File: src/rtl/audio_voice_mixer_if.sv
// Voice mixer bus: per-voice inputs toward the mixer, mixed sample back out.
interface audio_voice_mixer_if #(
    parameter int unsigned NUM_VOICES = 4,
    parameter int unsigned VOL_BITS   = 4
);
    logic                           ena;
    logic [12*NUM_VOICES-1:0]       voices;
    logic [VOL_BITS*NUM_VOICES-1:0] volumes;
    logic [NUM_VOICES-1:0]          mutes;
    logic [11:0]                    audio;
    logic                           sample_valid;
    logic                           clip;

    modport master (
        output ena, voices, volumes, mutes,
        input  audio, sample_valid, clip
    );

    modport slave (
        input  ena, voices, volumes, mutes,
        output audio, sample_valid, clip
    );
endinterface

File: src/rtl/audio_voice_mixer.sv
// Per-sample snapshot of NUM_VOICES signed voices, serial multiply-accumulate,
// then scale/saturate into a 12-bit offset-binary sample for the PWM stage.
module audio_voice_mixer #(
    parameter int unsigned NUM_VOICES = 4,
    parameter int unsigned SAMPLE_DIV = 272,
    parameter int unsigned VOL_BITS   = 4
) (
    input logic               clk,
    input logic               rst,
    audio_voice_mixer_if.slave bus
);
    localparam int unsigned AccW = 12 + VOL_BITS + $clog2(NUM_VOICES);
    localparam int unsigned IdxW = (NUM_VOICES > 1) ? $clog2(NUM_VOICES) : 1;
    localparam int unsigned TmrW = $clog2(SAMPLE_DIV);

    localparam logic [TmrW-1:0]        TmrLoad = TmrW'(SAMPLE_DIV - 1);
    localparam logic [IdxW-1:0]        IdxLast = IdxW'(NUM_VOICES - 1);
    localparam logic signed [AccW-1:0] SatMax  = AccW'(2047);
    localparam logic signed [AccW-1:0] SatMin  = ~SatMax;

    localparam logic [1:0] StIdle   = 2'd0;
    localparam logic [1:0] StAccum  = 2'd1;
    localparam logic [1:0] StOutput = 2'd2;

    if (NUM_VOICES < 1 || NUM_VOICES > 8) begin : g_bad_voices
        $error("audio_voice_mixer: NUM_VOICES must be in 1..8");
    end
    if (SAMPLE_DIV < NUM_VOICES + 3) begin : g_bad_div
        $error("audio_voice_mixer: SAMPLE_DIV must be >= NUM_VOICES+3");
    end

    logic [TmrW-1:0]                timer_q;
    logic [1:0]                     state_q;
    logic [IdxW-1:0]                idx_q;
    logic signed [AccW-1:0]         acc_q;
    logic [12*NUM_VOICES-1:0]       voices_q;
    logic [VOL_BITS*NUM_VOICES-1:0] volumes_q;
    logic [NUM_VOICES-1:0]          mutes_q;
    logic [11:0]                    audio_q;
    logic                           valid_q;
    logic                           clip_q;

    logic                   strobe;
    logic [11:0]            cur_voice;
    logic [VOL_BITS-1:0]    cur_vol;
    logic signed [AccW-1:0] voice_ext;
    logic signed [AccW-1:0] vol_ext;
    logic signed [AccW-1:0] product;
    logic signed [AccW-1:0] shifted;
    logic                   sat_hi;
    logic                   sat_lo;
    logic [11:0]            sat_val;

    assign strobe = bus.ena && (timer_q == '0);

    always_comb begin
        cur_voice = voices_q[32'(idx_q) * 12 +: 12];
        cur_vol   = volumes_q[32'(idx_q) * VOL_BITS +: VOL_BITS];
        voice_ext = {{(AccW - 12){cur_voice[11]}}, cur_voice};
        vol_ext   = {{(AccW - VOL_BITS){1'b0}}, cur_vol};
        // True product fits in 12+VOL_BITS bits, so truncation to AccW is exact.
        product   = mutes_q[idx_q] ? '0 : voice_ext * vol_ext;
    end

    always_comb begin
        shifted = acc_q >>> VOL_BITS;
        sat_hi  = shifted > SatMax;
        sat_lo  = shifted < SatMin;
        if (sat_hi) begin
            sat_val = 12'h7FF;
        end else if (sat_lo) begin
            sat_val = 12'h800;
        end else begin
            sat_val = shifted[11:0];
        end
    end

    // Snapshot registers need no reset: they are always loaded before use.
    always_ff @(posedge clk) begin
        if (!rst && bus.ena && state_q == StIdle && strobe) begin
            voices_q  <= bus.voices;
            volumes_q <= bus.volumes;
            mutes_q   <= bus.mutes;
        end
    end

    always_ff @(posedge clk) begin
        if (rst) begin
            timer_q <= TmrLoad;
            state_q <= StIdle;
            idx_q   <= '0;
            acc_q   <= '0;
            audio_q <= 12'h800;
            valid_q <= 1'b0;
            clip_q  <= 1'b0;
        end else begin
            valid_q <= 1'b0;
            if (bus.ena) begin
                timer_q <= strobe ? TmrLoad : timer_q - 1'b1;
                case (state_q)
                    StIdle: begin
                        if (strobe) begin
                            acc_q   <= '0;
                            idx_q   <= '0;
                            state_q <= StAccum;
                        end
                    end
                    StAccum: begin
                        acc_q <= acc_q + product;
                        idx_q <= idx_q + 1'b1;
                        if (idx_q == IdxLast) begin
                            state_q <= StOutput;
                        end
                    end
                    StOutput: begin
                        audio_q <= {~sat_val[11], sat_val[10:0]};
                        clip_q  <= sat_hi | sat_lo;
                        valid_q <= 1'b1;
                        state_q <= StIdle;
                    end
                    default: state_q <= StIdle;
                endcase
            end
        end
    end

    assign bus.audio        = audio_q;
    assign bus.sample_valid = valid_q;
    assign bus.clip         = clip_q;
endmodule

File: src/flat_wrapper.sv
// flat-port wrapper written by rule: the top's interface ports become plain ports
module audio_voice_mixer_flat 
#(
    parameter int unsigned NUM_VOICES = 4,
    parameter int unsigned SAMPLE_DIV = 272,
    parameter int unsigned VOL_BITS   = 4
)
  (clk, rst, bus_ena, bus_voices, bus_volumes, bus_mutes, bus_audio, bus_sample_valid, bus_clip);
  audio_voice_mixer_if #(.NUM_VOICES(NUM_VOICES), .VOL_BITS(VOL_BITS)) bus_i ();
  input logic clk;
  input logic rst;
  input wire logic [$bits(bus_i.ena)-1:0] bus_ena;
  input wire logic [$bits(bus_i.voices)-1:0] bus_voices;
  input wire logic [$bits(bus_i.volumes)-1:0] bus_volumes;
  input wire logic [$bits(bus_i.mutes)-1:0] bus_mutes;
  output wire logic [$bits(bus_i.audio)-1:0] bus_audio;
  output wire logic [$bits(bus_i.sample_valid)-1:0] bus_sample_valid;
  output wire logic [$bits(bus_i.clip)-1:0] bus_clip;
  assign bus_i.ena = bus_ena;
  assign bus_i.voices = bus_voices;
  assign bus_i.volumes = bus_volumes;
  assign bus_i.mutes = bus_mutes;
  assign bus_audio = bus_i.audio;
  assign bus_sample_valid = bus_i.sample_valid;
  assign bus_clip = bus_i.clip;
  audio_voice_mixer #(.NUM_VOICES(NUM_VOICES), .SAMPLE_DIV(SAMPLE_DIV), .VOL_BITS(VOL_BITS)) u_core (.clk(clk), .rst(rst), .bus(bus_i));
endmodule
File: config.mk
export PLATFORM = ihp-sg13g2
export DESIGN_NAME = audio_voice_mixer_flat
export DESIGN_NICKNAME = d
export VERILOG_FILES = /design/src/rtl/audio_voice_mixer_if.sv /design/src/rtl/audio_voice_mixer.sv /design/src/flat_wrapper.sv
export SDC_FILE = /design/constraint.sdc
export NUM_CORES = 1
export LEC_CHECK = 0
export ABC_CLOCK_PERIOD_IN_PS = 5550
export BUFFER_PORTS_ARGS = -buffer_cell sg13g2_buf_2
export CAP_MARGIN = 20
export CORE_ASPECT_RATIO = 0.75
export CORE_UTILIZATION = 55
export CTS_BUF_LIST = sg13g2_buf_16
export DETAILED_ROUTE_END_ITERATION = 8
export PLACE_DENSITY = 0.74
export SYNTH_ARGS = -nofsm -noshare
export SYNTH_HDL_FRONTEND = slang
export SYNTH_SLANG_ARGS = --single-unit
File: constraint.sdc
create_clock -name clk -period 5.55 [get_ports clk]
set_input_delay 0.555 -clock clk [delete_from_list [all_inputs] [get_ports clk]]
set_output_delay 0.555 -clock clk [all_outputs]
set_load 0.05 [all_outputs]
==> out/results.ini <==
[cells_and_area]
finalCoreUtilization=0.697
multi_input_area_sq_um=8480
fillers=1227
final_nets=1284
ff_latch_area_sq_um=5540
mostFrequentLayoutCells=113 x dfrbpq_1, 113 x tiehi, 90 x nand2_1, 90 x o21ai_1, 87 x nor2_1
syn2layout_area_growth_pct=23.5
final_layout_size_suffix_gt1_frac=0.122
antennaDiodeCount=0
post-route-cell-area_sq_um=18600

[routing]
drt-pass1-iter-count=4
detail_route.wl_per_cell_microns=25.4
totalWireLength_microns=31100
drt_iter0_drc=500
viasPerCell=6.07
drc=0
postRouteAntennaNets=0
num_vias=7443

[clocking]
clockBufferDepth=3
cts_resized=0
post-cts-setup-buffers=0
cts_num_sinks=113
clkTransAtPathRegs_ns=0.02
tritoncts=done
cts_buffers=49
root_buffer=buf_16
clock_latency_ns=0.28
htreeDepth=5
ctsHoldBuffers=0

[sta]
hold_viol=0
tightest_slew_ns=0.616
fmax_mhz=205
relSlewSlack=0.754
period_minus_slack_ns=4.87
tns_ns=0
setup-violations-final=0
fanout_violations=1
finClkSkew_ns=0.00778
rsz0062_at_grt=false
finalMaxSlewViolations=0
finalWorstSetupSlack_ns=0.680
whs_ns=0.289
finalCritPeriodShare=0.877

[worst_hold_path]
hold_class=reg2reg

[setup_path]
cp_max_fo=8
cp-start-kind=register
crit_arrival_ns=5.03
crit_type=reg2reg
worstSetupEndpointType=register
worstPathRequired_ns=5.71

[placed_design]
gp_congestion=0.522
placed_cell_area_sq_um=16300
io_buffer_count=84
dp.final_hpwl_microns=22300
place_ws_ns=0.842

[synth]
ys_ff_latch=113
syn-cell-area_sq_um=15000
syn-instance-count=985
ys_warn_count=1
yosysSeqAreaShare=0.368
synth_cell_types=37
ys.flop_type=dfrbpq_1
syn_area_per_cell_sq_um=15.3

[pwr]
p_leak_nw=641
power_density_nw_per_um2=159
peakVddDrop_mv=6.41
combPwrFrac=0.034
p_sw_frac=0.170
p_int_mw=2.45
seq_power_share=0.383
p_switching_mw=0.500
clockPowerShare=0.583

[floorplanning]
start_util=0.565
io_pins=85
rows=37
n_tap_cell=0
coreArea_sq_um=26700
dieArea_sq_um=40300
fp.dieW_microns=226
die_h_microns=178

[outcome]
outcome=finished, violations left
violations=fanout limit

[grt]
grt_usage=0.103
grt_pass1_vias=7550
grt_max_degree=17
antenna_found_initial=0
grt_overflow=0
grt_pass1_wl_microns=49100

[run]
maxCapViolCount=0

## worst max-delay path, stage by stage, from the launching register on
cell and delay (ns):
dfrbpq_1 0.42, buf_4 0.29, mux4_1 0.33, buf_1 0.18, xnor2_1 0.14, a221oi_1 0.21, a21o_2 0.18, nand3_1 0.12
nor3_2 0.20, o21ai_1 0.13, a221oi_1 0.20, xnor2_1 0.16, nor2_2 0.07, a221oi_1 0.31, a21oi_2 0.13, o21ai_1 0.21
a21oi_2 0.12, o21ai_1 0.16, nand4_1 0.14, and4_1 0.16, o21ai_1 0.24, a21o_2 0.20, nand4_1 0.17, and4_1 0.14
or3_1 0.14
## state kept, by name (all words and copies together), names as in the netlist, 2 cells and up
name / count
u_core.voices_q: 48
u_core.timer_q: 9
u_core.acc_q: 18
u_core.state_q: 2
u_core.bus.audio: 12
u_core.idx_q: 2
u_core.mutes_q: 4
u_core.volumes_q: 16
## kinds of logic (layout without fill, tap and decap cells)
| group | count (synthesis) | after routing | synth area share |
|---|---|---|---|
| simple gates | 380 | 380 | 0.222 |
| xor+xnor | 59 | 59 | 0.0569 |
| buf+inv | 121 | 250 | 0.0679 |
| other cells | 1 | 113 | 0.000482 |
| mux | 92 | 92 | 0.135 |
| flops | 113 | 113 | 0.368 |
| compound gates | 219 | 219 | 0.150 |
## path summary, 6_finish.rpt
kind / startpoint / endpoint / slack, ns / cells past startpoint
max: u_core.idx_q[0] / u_core.acc_q[16] / 0.68 / 24
max reg2reg: u_core.idx_q[0] / u_core.acc_q[16] / 0.68 / 24
min: u_core.bus.audio[10] / u_core.bus.audio[10] / 0.29 / 2
min reg2reg: u_core.bus.audio[10] / u_core.bus.audio[10] / 0.29 / 2
## layout make-up
| type | instances | area share |
|---|---|---|
| Tie cell | 113 | 0.0441 |
| Multi-Input combinational cell | 750 | 0.456 |
| Clock buffer | 49 | 0.120 |
| Clock inverter | 15 | 0.00439 |
| Inverter | 39 | 0.0114 |
| Timing Repair Buffer | 147 | 0.0661 |
| Sequential cell | 113 | 0.298 |
## synth_stat cells, types with 12 or more instances
master,instances,share of area
nand3b_1,12,0.010
a22oi_1,33,0.024
nor3_1,20,0.012
nand2_1,90,0.043
buf_1,61,0.029
xor2_1,17,0.016
nor2_1,87,0.042
and2_1,35,0.021
a21o_1,23,0.019
mux4_1,18,0.046
nor2b_1,15,0.0090
o21ai_1,90,0.054
nand4_1,12,0.0087
inv_1,39,0.014
dfrbpq_1,113,0.37
xnor2_1,42,0.041
a221oi_1,16,0.015
nand3_1,35,0.021
a21oi_1,50,0.030
mux2_1,74,0.089
nand2b_1,27,0.016
## metrics by stage
stage,cells,total power [mW]
floorplan,1097,1.20
global placement,1162,1.23
detailed placement,1162,1.23
CTS,1226,2.95
global route,1226,3.01
finish,1226,2.95
## power groups by stage
stage	clock (mW)	sequential (mW)	combinational (mW)
2_1_floorplan	0	1.13	0.0700
5_1_grt	1.76	1.13	0.112
6_report	1.72	1.13	0.102
3_3_place_gp	0	1.14	0.0956
3_5_place_dp	0	1.14	0.0970
4_1_cts	1.72	1.13	0.0985
## layer usage
metal   wire length [microns]  share of wire  GRT usage
Metal5                      0              0          0
Metal4                    901          0.029    0.00368
Metal3                  13900           0.45      0.164
Metal2                  16300           0.52      0.257
(Power assumes the default switching activity.)
